$ cat src/rtl/fib_pwm_scheduler.sv
// fib_pwm_scheduler
// NUM_CH Fibonacci breathing-PWM channels share one WIDTH-bit adder.
// Each tick starts a round-robin sweep that advances one channel per clock.
// Optional feature macro: FIB_SCHED_TICK_QUEUE_EN adds a one-deep pending-tick
// flag, so a tick that arrives during a sweep is kept instead of dropped.
module fib_pwm_scheduler #(
    parameter int NUM_CH = 4,
    parameter int WIDTH  = 8
) (
    input  logic                      clk,
    input  logic                      rst_n,
    input  logic                      tick,
    input  logic [NUM_CH-1:0]         ch_en,
    input  logic                      cfg_valid,
    output logic                      cfg_ready,
    input  logic [$clog2(NUM_CH)-1:0] cfg_ch,
    input  logic [WIDTH-1:0]          cfg_limit,
    output logic [NUM_CH-1:0]         pwm_out,
    output logic                      busy,
    output logic                      tick_overrun,
    input  logic                      overrun_clr
);

    localparam int              PW      = $clog2(NUM_CH);
    localparam logic [PW-1:0]   LAST_CH = PW'(NUM_CH - 1);

    typedef enum logic {
        IDLE  = 1'b0,
        SWEEP = 1'b1
    } state_t;

    // Sequencer state
    state_t          state_q, state_d;
    logic [PW-1:0]   ptr_q, ptr_d;
    logic            overrun_q, overrun_d;
    logic            overrun_set;
`ifdef FIB_SCHED_TICK_QUEUE_EN
    logic            pend_q, pend_d;
`endif

    // Per-channel register file
    logic [WIDTH-1:0]  count_q    [NUM_CH];
    logic [WIDTH-1:0]  fib_curr_q [NUM_CH];
    logic [WIDTH-1:0]  fib_prev_q [NUM_CH];
    logic [WIDTH-1:0]  limit_q    [NUM_CH];
    logic [NUM_CH-1:0] phase_q;
    logic [NUM_CH-1:0] pwm_q;

    // Selected channel and its next state
    logic [WIDTH-1:0] cur_count, cur_fib, cur_prev, cur_limit;
    logic             cur_phase, cur_en;
    logic             at_top, grow, wrap;
    logic [WIDTH-1:0] add_a, add_b;
    logic [WIDTH:0]   sum;
    logic [WIDTH-1:0] nx_count, nx_fib, nx_prev;
    logic             nx_phase;

    logic             cfg_accept;
    logic [WIDTH-1:0] cfg_limit_eff;
    logic             sweep_we;

    assign busy          = (state_q == SWEEP);
    assign cfg_ready     = !busy;
    assign cfg_accept    = cfg_valid && cfg_ready;
    // A limit of zero would pin the channel forever; treat it as one.
    assign cfg_limit_eff = (cfg_limit == '0) ? WIDTH'(1) : cfg_limit;
    assign sweep_we      = (state_q == SWEEP);
    assign tick_overrun  = overrun_q;
    // Disabling a channel silences its pad at once; stored state waits for the sweep.
    assign pwm_out       = pwm_q & ch_en;

    // Sequencer registers: state, sweep pointer, sticky overrun, pending tick.
    // NOTE: sequential state uses <= so every flop samples pre-edge values;
    // blocking = here would make results depend on statement order.
    always_ff @(posedge clk or negedge rst_n) begin
        if (!rst_n) begin
            state_q   <= IDLE;
            ptr_q     <= '0;
            overrun_q <= 1'b0;
`ifdef FIB_SCHED_TICK_QUEUE_EN
            pend_q    <= 1'b0;
`endif
        end else begin
            state_q   <= state_d;
            ptr_q     <= ptr_d;
            overrun_q <= overrun_d;
`ifdef FIB_SCHED_TICK_QUEUE_EN
            pend_q    <= pend_d;
`endif
        end
    end

    // Next-state logic: start on tick, walk channels, restart or drop extra ticks.
    // NOTE: every signal gets a default first so no path leaves it unassigned,
    // which would otherwise infer a latch.
    always_comb begin
        state_d     = state_q;
        ptr_d       = ptr_q;
        overrun_set = 1'b0;
`ifdef FIB_SCHED_TICK_QUEUE_EN
        pend_d      = pend_q;
`endif
        unique case (state_q)
            IDLE: begin
                if (tick) begin
                    state_d = SWEEP;
                    ptr_d   = '0;
                end
            end
            SWEEP: begin
                if (ptr_q == LAST_CH) begin
`ifdef FIB_SCHED_TICK_QUEUE_EN
                    // A queued tick (or one arriving now) chains the next sweep
                    // back-to-back; if both exist the new one stays queued.
                    if (pend_q || tick) begin
                        ptr_d  = '0;
                        pend_d = pend_q && tick;
                    end else begin
                        state_d = IDLE;
                    end
`else
                    state_d     = IDLE;
                    overrun_set = tick;
`endif
                end else begin
                    ptr_d = ptr_q + 1'b1;
`ifdef FIB_SCHED_TICK_QUEUE_EN
                    if (tick) begin
                        if (pend_q) overrun_set = 1'b1;
                        else        pend_d      = 1'b1;
                    end
`else
                    overrun_set = tick;
`endif
                end
            end
            default: begin
                state_d = IDLE;
                ptr_d   = '0;
            end
        endcase
        // Set wins over clear when both happen in the same cycle.
        if (overrun_set)      overrun_d = 1'b1;
        else if (overrun_clr) overrun_d = 1'b0;
        else                  overrun_d = overrun_q;
    end

    // Channel step for the channel under the pointer, built around the one adder.
    always_comb begin
        cur_count = count_q[ptr_q];
        cur_fib   = fib_curr_q[ptr_q];
        cur_prev  = fib_prev_q[ptr_q];
        cur_limit = limit_q[ptr_q];
        cur_phase = phase_q[ptr_q];
        cur_en    = ch_en[ptr_q];

        at_top = (cur_count == cur_fib);
        grow   = at_top && cur_phase;

        // Operand mux: grow the Fibonacci pair at the end of LOW, else count up.
        add_a = grow ? cur_fib  : cur_count;
        add_b = grow ? cur_prev : WIDTH'(1);
        sum   = {1'b0, add_a} + {1'b0, add_b};
        wrap  = sum[WIDTH] || (sum[WIDTH-1:0] > cur_limit);

        nx_count = cur_count;
        nx_fib   = cur_fib;
        nx_prev  = cur_prev;
        nx_phase = cur_phase;

        if (!cur_en) begin
            nx_count = '0;
            nx_fib   = WIDTH'(1);
            nx_prev  = '0;
            nx_phase = 1'b0;
        end else if (at_top) begin
            nx_count = '0;
            nx_phase = !cur_phase;
            if (cur_phase) begin
                if (wrap) begin
                    nx_fib  = WIDTH'(1);
                    nx_prev = '0;
                end else begin
                    nx_fib  = sum[WIDTH-1:0];
                    nx_prev = cur_fib;
                end
            end
        end else begin
            nx_count = sum[WIDTH-1:0];
        end
    end

    // Register file writes: config (only when idle) or the swept channel.
    // NOTE: the register file is built from flops, not a RAM macro, so it takes
    // the asynchronous reset like any other state.
    always_ff @(posedge clk or negedge rst_n) begin
        if (!rst_n) begin
            for (int i = 0; i < NUM_CH; i++) begin
                count_q[i]    <= '0;
                fib_curr_q[i] <= WIDTH'(1);
                fib_prev_q[i] <= '0;
                limit_q[i]    <= '1;
            end
            phase_q <= '0;
            pwm_q   <= '0;
        end else if (cfg_accept) begin
            count_q[cfg_ch]    <= '0;
            fib_curr_q[cfg_ch] <= WIDTH'(1);
            fib_prev_q[cfg_ch] <= '0;
            limit_q[cfg_ch]    <= cfg_limit_eff;
            phase_q[cfg_ch]    <= 1'b0;
            pwm_q[cfg_ch]      <= 1'b1;
        end else if (sweep_we) begin
            count_q[ptr_q]    <= nx_count;
            fib_curr_q[ptr_q] <= nx_fib;
            fib_prev_q[ptr_q] <= nx_prev;
            phase_q[ptr_q]    <= nx_phase;
            pwm_q[ptr_q]      <= !nx_phase;
        end
    end

endmodule

$ cat config.mk
export PLATFORM = asap7
export DESIGN_NAME = fib_pwm_scheduler
export DESIGN_NICKNAME = d
export VERILOG_FILES = /design/src/rtl/fib_pwm_scheduler.sv
export SDC_FILE = /design/constraint.sdc
export NUM_CORES = 1
export LEC_CHECK = 0
export ABC_AREA = 1
export BUFFER_PORTS_ARGS = -buffer_cell BUFx2_ASAP7_75t_R
export CORE_UTILIZATION = 55
export CORNER = BC
export DETAILED_ROUTE_END_ITERATION = 8
export PLACE_DENSITY = 0.76
export SYNTH_ARGS = -nofsm -noshare
export SYNTH_HDL_FRONTEND = slang
export SYNTH_SLANG_ARGS = --single-unit
$ cat constraint.sdc
# times in ps, capacitances in fF
create_clock -name clk -period 440 [get_ports clk]
set_clock_uncertainty 5 [all_clocks]
set_input_delay 44 -clock clk [delete_from_list [all_inputs] [get_ports clk]]
set_output_delay 44 -clock clk [all_outputs]
set_load 1 [all_outputs]
==> impl_results.md, run 1 <==
* Die area at around 350 sq um
* Worst Path Max Fanout at 14
* GRT Overall Usage at between 10 and 15%
* Synth unique cells at 39
* Final #Nets at between 1000 and 1500
* Via density at around 7.6
* Core area at 273 sq um
* Worst setup margin at -26.4 ps
* Hold Slack at roughly 1.9 ps
* Total CTS buffers at 17
* Seq cells post-synth at 140
* RSZ-0062 raised after global routing: true
* Most common cell in the synthesized netlist: INVx1
* Status: complete, but fails checks
* Final Wtd Congestion at around 0.63
* Fmax at roughly 2100 MHz
* Final setup violation count at between 60 and 70
* Post-DP HPWL at approximately 2500 um
* Boundary pin count at 26
* Most instantiated cells after synthesis: INVx1, NOR2x1, DFFASRHQNx1
* P per Cell Area at 21400 mW/mm^2
* Remaining DRCs at 0
* Fin Setup TNS at -1284 ps
* Sequential element share of the synthesized area at 34.8%
* GR Overflow Total at 0
* Peak supply drop at ~11 mV
* CTS clock-pin slew for the worst setup and hold paths at approximately 17 ps
* Overall Power at between 3 and 4 mW
* Fin crit share at 106%
* Dpl ws at -26.0 ps
* CP arrival at roughly 520 ps
* Yosys warnings at 1
* WP data required at around 500 ps
* CTS sink count at 140
* Clock tree buffer depth at 2
* TritonCTS clock tree: done
* H-Tree Level Count at 4
* DIE WIDTH at 18.6 um
* Worst-Margin Slew at 179 ps
* Vias in the first global route at about 11000
* Failing checks: negative setup slack
* Largest net degree at the start of global routing at a little under 70
* Ys flop type: DFFASRHQNx1
* Post-Route WL at approximately 3800 um
* Remaining antenna violation count after routing at 0
* Final Critical Period at around 470 ps
* Starting density of the core at a little under three fifths
* Worst reg-to-reg setup slack at -26 ps
* DRT iter0 DRCs at 255
* 1st-pass router iterations at 4
* DP Cell Count at roughly 1500
* Critical Path End Type: flip-flop
* IO buf count at 25
* Cell taking the most area after synthesis: DFFASRHQNx1
* Die Ht at 18.6 um
* Final Hold Fails at 0
* Diode count at 0
* Clock latency at the later pin of the worst-skew pair at ~65 ps
* Startpoint type of the worst setup path: flip-flop
* CTS Root Cell: BUFx4
* Syn avg cell area at around 0.13 sq um
* Synth Instances at 1166
* Slew headroom at between 40 and 50%
* Leakage power at approximately 100 nW
* Layout overhead on the synthesized area at 18.1%
* Share of cells above drive strength 1 at around a quarter
* WS Path Type: flip-flop to flip-flop
* Non-filler cells in the finished layout at between 1500 and 2000
* Site Rows at 61
* Via count at ~12000
* WL/cell at about 2.4 um
* Max-capacitance violation count at 0
* First-pass GRT wire length at about 5800 um
* Min-delay worst type: input port to flip-flop
* Top cell type's share of synthesized area at a little over a third
* Async set or reset register ratio after synthesis at 100%
* Final Max Slew Viols at 0
* Area contributors post-synth: DFFASRHQNx1, NOR2x1, AOI21x1
* Area of the mapped netlist at between 150 and 200 sq um
## state kept, by name, indices dropped and copies added (netlist names)
| register | count |
|---|---|
| count_q | 32 |
| ptr_q | 2 |
| phase_q | 4 |
| tick_overrun | 1 |
| fib_curr_q | 32 |
| fib_prev_q | 32 |
| busy | 1 |
| limit_q | 32 |
| pwm_q | 4 |
## cells in the final DEF (no fill, tap or decap), types with 57 or more instances in the layout
master / n
AND2x2: 66
AND3x1: 57
AO21x1: 62
AOI21x1: 82
BUFx3: 93
DFFASRHQNx1: 140
INVx1: 168
NOR2x1: 159
OAI21x1: 74
TIEHIx1: 140
## layer usage
layer	vias up	share of wire [%]	global-route usage (%)	routed length, um
M1	4211	-	-	-
M3	994	52	28.4	1960
M5	0	2.2	2.66	85
M7	-	0	0	0
M4	77	14	2.76	539
M2	6482	32	31.9	1220
M6	0	0	0	0
## final timing paths
path | startpoint | to | depth (start not counted)
max | ptr_q[0]$_DFFE_PN0P_ | fib_curr_q[17]$_DFFE_PN0P_ | 27
min | cfg_limit[1] | limit_q[1]$_DFFE_PN1P_ | 3
max reg2reg | ptr_q[0]$_DFFE_PN0P_ | fib_curr_q[17]$_DFFE_PN0P_ | 27
min reg2reg | fib_prev_q[17]$_DFFE_PN0P_ | fib_prev_q[17]$_DFFE_PN0P_ | 1
max in group asynchronous | rst_n | fib_prev_q[22]$_DFFE_PN0P_ | 4
min in group asynchronous | rst_n | pwm_q[0]$_DFFE_PN0P_ | 3
## where the power goes
group          internal, mW  switching, mW
sequential            0.718          0.142
clock                 0.257          0.219
combinational          1.04           1.48
total                  2.01           1.84
## timing repair
action	in CTS	in global routing
pin swaps	18	16
setup buffers	20	5
endpoints found under the setup margin	64	68
gates cloned	5	1
resized for setup	29	32
endpoints found under the hold margin	35	0
hold buffers	12	0
## per-stage QoR
stage          utilization [%]  cell area [sq um]
3_5_place_dp              61.2                167
4_1_cts                   64.8                177
2_1_floorplan                -                159
6_report                  65.9                180
3_3_place_gp              61.2                167
5_1_grt                   65.9                180
## layout make-up
class                   count  area, sq um
fillers                  1381         93.0
repair buffers            164         16.4
well taps                 122         3.56
flip-flops and latches    140         53.1
multi-input cells         787         88.1
clock inverters            11         1.22
tie cells                 140         6.12
inverters                 173         7.73
clock buffers              19         3.78
## cells by family after synthesis
| group | count (synthesis) | synth area share [%] |
|---|---|---|
| and+or+nand+nor | 414 | 27.1 |
| AOI/OAI and AO/OA | 352 | 26.5 |
| buffers and inverters | 238 | 9.25 |
| DFF | 140 | 34.8 |
| xor gates and xnor gates | 20 | 2.18 |
| adders and majority gates | 1 | 0.134 |
| other | 1 | 0.0287 |
## critical path, stage by stage (launching register included)
cell,delay [ps]
DFFASRHQNx1,44
BUFx3,20
BUFx10,20
NOR2x1,15
OAI21x1,15
NAND2x2,11
XNOR2x1,17
NAND2x1,11
NOR2x1,13
NAND3x2,18
BUFx6f,17
NOR2x2,9
FAx1,34
BUFx3,18
AO21x1,17
AOI21x1,14
NOR3x1,12
AOI21x1,13
OAI21x1,8
NOR2x1,9
OAI21x1,8
AOI21x1,13
OAI21x1,12
BUFx6f,16
BUFx6f,14
BUFx3,17
NAND2x1,10
OAI22x1,12
Power figures use the tool's default switching activity.
==> run 2: changes to the inputs <==
--- a/config.mk
+++ b/config.mk
@@ -6,7 +6,7 @@
 export NUM_CORES = 1
 export LEC_CHECK = 0
 export ABC_AREA = 1
-export BUFFER_PORTS_ARGS = -buffer_cell BUFx2_ASAP7_75t_R
+export BUFFER_PORTS_ARGS = -buffer_cell BUFx4_ASAP7_75t_R
 export CORE_UTILIZATION = 55
 export CORNER = BC
 export DETAILED_ROUTE_END_ITERATION = 8
==> run 2 against run 1 <==
- the run still ends with negative setup slack unresolved
- worst hold slack worse by 0.071 ps
- maximum frequency grew 1.0%
- clock power is 4% higher
- count of clock-buffer cells in the layout shrank 1
- utilization is 0.74 points lower
- wire length decreased by 0.32%
- non-clock buffer count shrank 28
- setup slack better by 4.8 ps
- sequential power hardly changed
- cell area down 1.1%
- critical endpoint is now fib_curr_q[25]$_DFFE_PN0P_
==> impl_results.md, run 2 (synthesis results as in run 1) <==
* Fmax at 2170 MHz (+1.0%)
* Peak supply drop at 10.5 mV (-3.4%)
* Final Critical Period at 462 ps (-4.77 ps)
* WP data required at 483 ps (-8 ps)
* Layout overhead on the synthesized area at 16.7%
* DRT iter0 DRCs at 299 (+17%)
* Final #Nets at 1415 (-1.9%)
* Register area at 53.1 sq um (unchanged)
* CTS Root Cell: BUFx4
* Critical Path End Type: flip-flop
* WS Path Type: flip-flop to flip-flop
* Via count at 11800 (+0.37%)
* Share of cells above drive strength 1 at 24.2% (-1.9 points)
* RSZ-0062 raised after global routing: true
* Min-delay worst type: input port to flip-flop
* Worst Path Max Fanout at 16 (+2)
* Commonest non-fill, non-tap cell in the layout: INVx1
* Critical path origin: ptr_q[0]$_DFFE_PN0P_
* Remaining DRCs at 0 (unchanged)
* TritonCTS clock tree: done
* Startpoint type of the worst setup path: flip-flop
* FILL cells at 1352 (-2.1%)
* Largest net degree at the start of global routing at 92 (+33%)
* Max-capacitance violation count at 0 (unchanged)
* Delay-heaviest family, CP: simple AND/OR/NAND/NOR gates
* Non-filler cells in the finished layout at 1530 (-1.7%)
* CP max stage delay at 43 ps (about the same)
* First-pass GRT wire length at 5690 um (-1.6%)
* Final Wtd Congestion at 0.619 (-2.0%)
* Core area at 273 sq um (unchanged)
* Final Max Slew Viols at 0 (unchanged)
* DP Cell Count at 1472 (-0.88%)
* Worst path slowest cell: DFFASRHQNx1
* GR Overflow Total at 0 (unchanged)
* Site Rows at 61 (unchanged)
* Final Hold Fails at 0 (unchanged)
* Via density at 7.72 (+2.1%)
* Hold path startpoint: cfg_limit[5]
* Slew headroom at 46.9% (+2.9 points)
* CTS clock-pin slew for the worst setup and hold paths at 17 ps (about the same)
* Crit path buffers/inverters at 6 (-1)
* Total CTS buffers at 17 (unchanged)
* Die area at 348 sq um (unchanged)
* Diode count at 0 (unchanged)
* Failing checks: negative setup slack
* Commonest non-fill, non-tap cells in the layout: INVx1, NOR2x1, DFFASRHQNx1, TIEHIx1, AOI21x1
* Starting density of the core at 55.8% (unchanged)
* Clock latency at the later pin of the worst-skew pair at 67 ps (+2 ps)
* Remaining antenna violation count after routing at 0 (unchanged)
* P per Cell Area at 21400 mW/mm^2 (-0.13%)
* CP arrival at 505 ps (-13 ps)
* Multi-input logic area at 87.0 sq um (-1.3%)
* Post-DP HPWL at 2560 um (+1.7%)
* 1st-pass router iterations at 6 (+2)
* Vias in the first global route at 10300 (-2.7%)
* Final setup violation count at 64 (unchanged)
* Worst-Margin Slew at 170 ps (-9.13 ps)
* Worst setup margin at -21.7 ps (+4.77 ps)
* DIE WIDTH at 18.6 um (unchanged)
* Fin crit share at 105% (-1.1 points)
* Leakage power at 95.5 nW (-4.0%)
* Boundary pin count at 26 (unchanged)
* Die Ht at 18.6 um (unchanged)
* Fin Setup TNS at -923 ps (+361 ps)
* Post-Route WL at 3790 um (-0.32%)
* Clock tree buffer depth at 2 (unchanged)
* FF-to-FF Start: ptr_q[0]$_DFFE_PN0P_
* GRT Overall Usage at 13.3% (-0.19 points)
* WL/cell at 2.48 um (+1.4%)
* CTS sink count at 140 (unchanged)
* IO buf count at 25 (unchanged)
* Status: complete, but fails checks
* H-Tree Level Count at 4 (unchanged)
-- run 2: cell count changes in the layout (fill, tap and decap cells not counted), sizes merged --
cell / delta
CKINVDC: +5
INV: -2
BUF: -29
-- run 2: layout make-up --
| type | instances | share of cell area (%) |
|---|---|---|
| Clock buffer | 18 | 1.99 |
| Clock inverter | 14 | 1.56 |
| Inverter | 173 | 4.37 |
| Multi-Input combinational cell | 787 | 48.9 |
| Sequential cell | 140 | 29.8 |
| Tap cell | 122 | 2.00 |
| Tie cell | 140 | 3.44 |
| Timing Repair Buffer | 136 | 7.94 |
-- run 2: what timing repair did --
item,CTS,global route
hold endpoints to repair,12,35
hold buffers,7,3
setup endpoints to repair,64,64
setup buffers,8,4
gates cloned,2,2
gates resized for setup,22,27
pin swaps,8,10
-- run 2: worst paths after layout --
check | to | slack [ps] | depth (start not counted)
max | fib_curr_q[25]$_DFFE_PN0P_ | -22 | 26
min | limit_q[29]$_DFFE_PN1P_ | 2 | 3
max reg2reg | fib_curr_q[25]$_DFFE_PN0P_ | -22 | 26
min reg2reg | fib_prev_q[19]$_DFFE_PN0P_ | 33 | 1
max in group asynchronous | limit_q[30]$_DFFE_PN1P_ | 328 | 4
min in group asynchronous | count_q[21]$_DFFE_PN0P_ | 6 | 3
-- run 2: per-layer routing --
metal / global-route usage [%] / up-vias / wire, um
M1: - / 4162 / -
M2: 31.3 / 6574 / 1240
M3: 28.3 / 970 / 1970
M4: 2.49 / 98 / 492
M5: 2.55 / 2 / 87
M6: 0 / 2 / 0
M7: 0 / - / 2
-- run 2: through the flow --
step / util, % / area (sq um) / setup WS (ps) / total power, mW / hold slack [ps]
2_1_floorplan: - / 159 / -47.7 / 2.79 / 13.2
3_3_place_gp: 60.9 / 166 / -11.2 / 3.15 / 32.9
3_5_place_dp: 60.9 / 166 / -15.8 / 3.17 / 33.1
4_1_cts: 64.2 / 175 / -9.60 / 3.72 / 1.96
5_1_grt: 65.2 / 178 / -31.6 / 3.91 / 0.501
6_report: 65.2 / 178 / -21.7 / 3.81 / 1.82
-- run 2: power breakdown --
group          internal (mW)  leakage [nW]  switching (mW)
registers              0.718          15.7           0.143
logic                  0.991          75.3            1.46
clock network          0.252          4.56           0.242
-- run 2: worst register-to-register path: cells and delay by family, from the launching register on --
family	cells	stage delay, ps
xor+xnor	1	18
buf+inv	6	105
simple gates	13	191
flops	1	43
compound gates	6	84
==> run 3: changes to the inputs <==
--- a/config.mk
+++ b/config.mk
@@ -10,7 +10,7 @@
 export CORE_UTILIZATION = 55
 export CORNER = BC
 export DETAILED_ROUTE_END_ITERATION = 8
-export PLACE_DENSITY = 0.76
+export PLACE_DENSITY = 0.73
 export SYNTH_ARGS = -nofsm -noshare
 export SYNTH_HDL_FRONTEND = slang
 export SYNTH_SLANG_ARGS = --single-unit
==> run 3 against run 2 <==
- the run ends with negative hold slack, negative setup slack unresolved
- register-to-register slack worse by 4 ps
- via count is 0.69% lower
- final cell count hardly changed
- cell area is 0.15% higher
- setup slack worse by 4.4 ps
- sequential cell count stayed put
- sequential share of layout area hardly changed
- maximum frequency is 0.95% lower
- first-iteration DRC count is 18% lower
- global-route usage hardly changed
- worst hold slack worse by 12 ps
- combinational power hardly changed
==> impl_results.md, run 3 (synthesis results as in run 1) <==
* Peak supply drop at 11.2 mV (+6.7%)
* Seq pwr share at 22.8% (+0.2 points)
* Final Wtd Congestion at 0.614 (-0.81%)
* DIE WIDTH at 18.6 um (unchanged)
* Diode count at 0 (unchanged)
* Core area at 273 sq um (unchanged)
* Boundary pin count at 26 (unchanged)
* DRT iter0 DRCs at 246 (-18%)
* Overall Power at 3.79 mW (-0.40%)
* Net Sw Power at 1.84 mW (-0.49%)
* Final Max Slew Viols at 0 (unchanged)
* Site Rows at 61 (unchanged)
* H-Tree Level Count at 4 (unchanged)
* Final Critical Period at 466 ps (+4.45 ps)
* 1st-pass router iterations at 4 (-2)
* Worst setup margin at -26.1 ps (-4.45 ps)
* Commonest non-fill, non-tap cell in the layout: INVx1
* Min-delay worst type: input port to asynchronous set/reset pin
* Die Ht at 18.6 um (unchanged)
* IO buf count at 25 (unchanged)
* Startpoint type of the worst setup path: flip-flop
* CTS clock-pin slew for the worst setup and hold paths at 15 ps (-2 ps)
* Status: complete, but fails checks
* Max-capacitance violation count at 0 (unchanged)
* Vias in the first global route at 10500 (+1.6%)
* Share of cells above drive strength 1 at 24.7% (+0.51 points)
* WL/cell at 2.45 um (-1.3%)
* Worst Path Max Fanout at 15 (-1)
* Post-DP HPWL at 2540 um (-0.86%)
* Slew headroom at 11.6% (-35 points)
* Worst-Margin Slew at 283 ps (+113 ps)
* First-pass GRT wire length at 5710 um (+0.39%)
* WP data required at 491 ps (+8 ps)
* Final #Nets at 1414 (-0.071%)
* Final setup violation count at 65 (+1.6%)
* Part of the power in combinational logic at 64.1% (-0.3 points)
* Failing checks: negative hold slack, negative setup slack
* Total CTS buffers at 17 (unchanged)
* Layout overhead on the synthesized area at 16.9%
* Largest net degree at the start of global routing at 76 (-17%)
* Clock latency at the later pin of the worst-skew pair at 66 ps (about the same)
* GR Overflow Total at 0 (unchanged)
* Final Hold Fails at 3 (+3)
* Cell Int Power at 1.95 mW (-0.31%)
* WS Path Type: flip-flop to flip-flop
* Via density at 7.67 (-0.62%)
* Clock power frac at 13.1% (about the same)
* P per Cell Area at 21300 mW/mm^2 (-0.54%)
* Remaining DRCs at 0 (unchanged)
* Fin crit share at 106% (+1.0 points)
* Via count at 11700 (-0.69%)
* CTS sink count at 140 (unchanged)
* Commonest non-fill, non-tap cells in the layout: INVx1, NOR2x1, DFFASRHQNx1, TIEHIx1, AOI21x1
* Leakage power at 95.8 nW (+0.29%)
* Die area at 348 sq um (unchanged)
* CTS Root Cell: BUFx4
* Post-Route WL at 3740 um (-1.3%)
* CP arrival at 517 ps (+12 ps)
* Critical Path End Type: flip-flop
* TritonCTS clock tree: done
* Hold Slack at -9.70 ps (-11.5 ps)
* RSZ-0062 raised after global routing: true
* Clock tree buffer depth at 2 (unchanged)
* Remaining antenna violation count after routing at 0 (unchanged)
* GRT Overall Usage at 13.2% (-0.044 points)
* Fmax at 2150 MHz (-0.95%)
* Starting density of the core at 55.8% (unchanged)
* Switching power share of the total at 48.5% (about the same)
-- run 3: cell types whose count changed in the layout (fill, tap and decap cells not counted), moves of 2 or more --
| cell | previous run | this run |
|---|---|---|
| BUFx4f | 2 | 0 |
| CKINVDCx5p33 | 2 | 4 |
| CKINVDCx6p67 | 4 | 1 |
| NAND3x1 | 31 | 27 |
| NAND3x2 | 4 | 8 |
| NOR2x1 | 158 | 153 |
| NOR2x2 | 10 | 15 |
-- run 3: path summary, 6_finish.rpt --
path                                            start                    endpoint  slack, ps  cells after the start
max                              ptr_q[0]$_DFFE_PN0P_  fib_curr_q[18]$_DFFE_PN0P_        -26                     25
min                                             rst_n     count_q[28]$_DFFE_PN0P_        -10                      2
max reg2reg                      ptr_q[0]$_DFFE_PN0P_  fib_curr_q[18]$_DFFE_PN0P_        -26                     25
min reg2reg                fib_prev_q[18]$_DFFE_PN0P_  fib_prev_q[18]$_DFFE_PN0P_         33                      1
max in group asynchronous                       rst_n     limit_q[28]$_DFFE_PN1P_        297                      2
min in group clk                          overrun_clr    tick_overrun$_DFFE_PN0P_          5                      4
-- run 3: per-layer routing --
metal / up-vias / global-route usage [%] / share of wire [%] / wire, um
M7: - / 0 / 0 / 0
M6: 0 / 0 / 0 / 0
M5: 0 / 2.20 / 1.7 / 63
M2: 6601 / 31.5 / 34 / 1270
M4: 61 / 2.19 / 12 / 455
M3: 906 / 28.5 / 52 / 1950
M1: 4159 / - / - / -
-- run 3: power by group through the flow --
| stage | clock (mW) | sequential [mW] | combinational (mW) |
|---|---|---|---|
| finish | 0.496 | 0.864 | 2.43 |
| detailed placement | 0 | 0.872 | 2.31 |
| floorplan | 0 | 0.849 | 1.94 |
| CTS | 0.495 | 0.863 | 2.40 |
| global placement | 0 | 0.873 | 2.29 |
| global route | 0.512 | 0.872 | 2.52 |
-- run 3: critical path, stage by stage (launching register included) --
cell and delay [ps]:
DFFASRHQNx1 55, INVx4 19, BUFx12f 18, NOR2x2 8
OAI21x1 14, NAND2x2 11, XNOR2x1 19, NAND2x1 10
NOR2x1 14, NAND3x2 18, BUFx6f 18, NOR2x2 9
FAx1 36, BUFx3 19, AO21x1 17, AOI21x1 15
NOR3x1 13, AOI21x1 13, OAI21x1 8, NOR2x1 10
OAI21x1 8, AOI21x1 15, OAI21x1 18, BUFx10 26
NAND2x1 15, OAI22x1 11
-- run 3: layout make-up --
class,count,area (sq um)
fill,1430,94.8
timing repair buffer,135,13.7
tie,140,6.12
sequential,140,53.1
inverter,173,7.71
clock inverter,14,2.68
multi-input combinational,787,87.8
clock buffer,18,3.60
tap,122,3.56
-- run 3: what timing repair did --
item                       CTS  global route
hold buffers                 8             3
hold endpoints to repair    13             5
setup endpoints to repair   64            68
setup buffers                7             3
gates cloned                 3             0
gates resized for setup     40             8
pin swaps                   12             6
-- run 3: stage by stage --
step / setup slack, ps / util (%) / TNS [ps] / cell area [sq um] / std cells
2_1_floorplan: -47.7 / - / -2599 / 159 / 1305
3_3_place_gp: -11.5 / 61.0 / -414 / 167 / 1473
3_5_place_dp: -19.6 / 61.0 / -929 / 167 / 1473
4_1_cts: -20.6 / 64.9 / -908 / 177 / 1523
5_1_grt: -35.6 / 65.3 / -1798 / 178 / 1529
6_report: -26.1 / 65.3 / -1090 / 178 / 1529
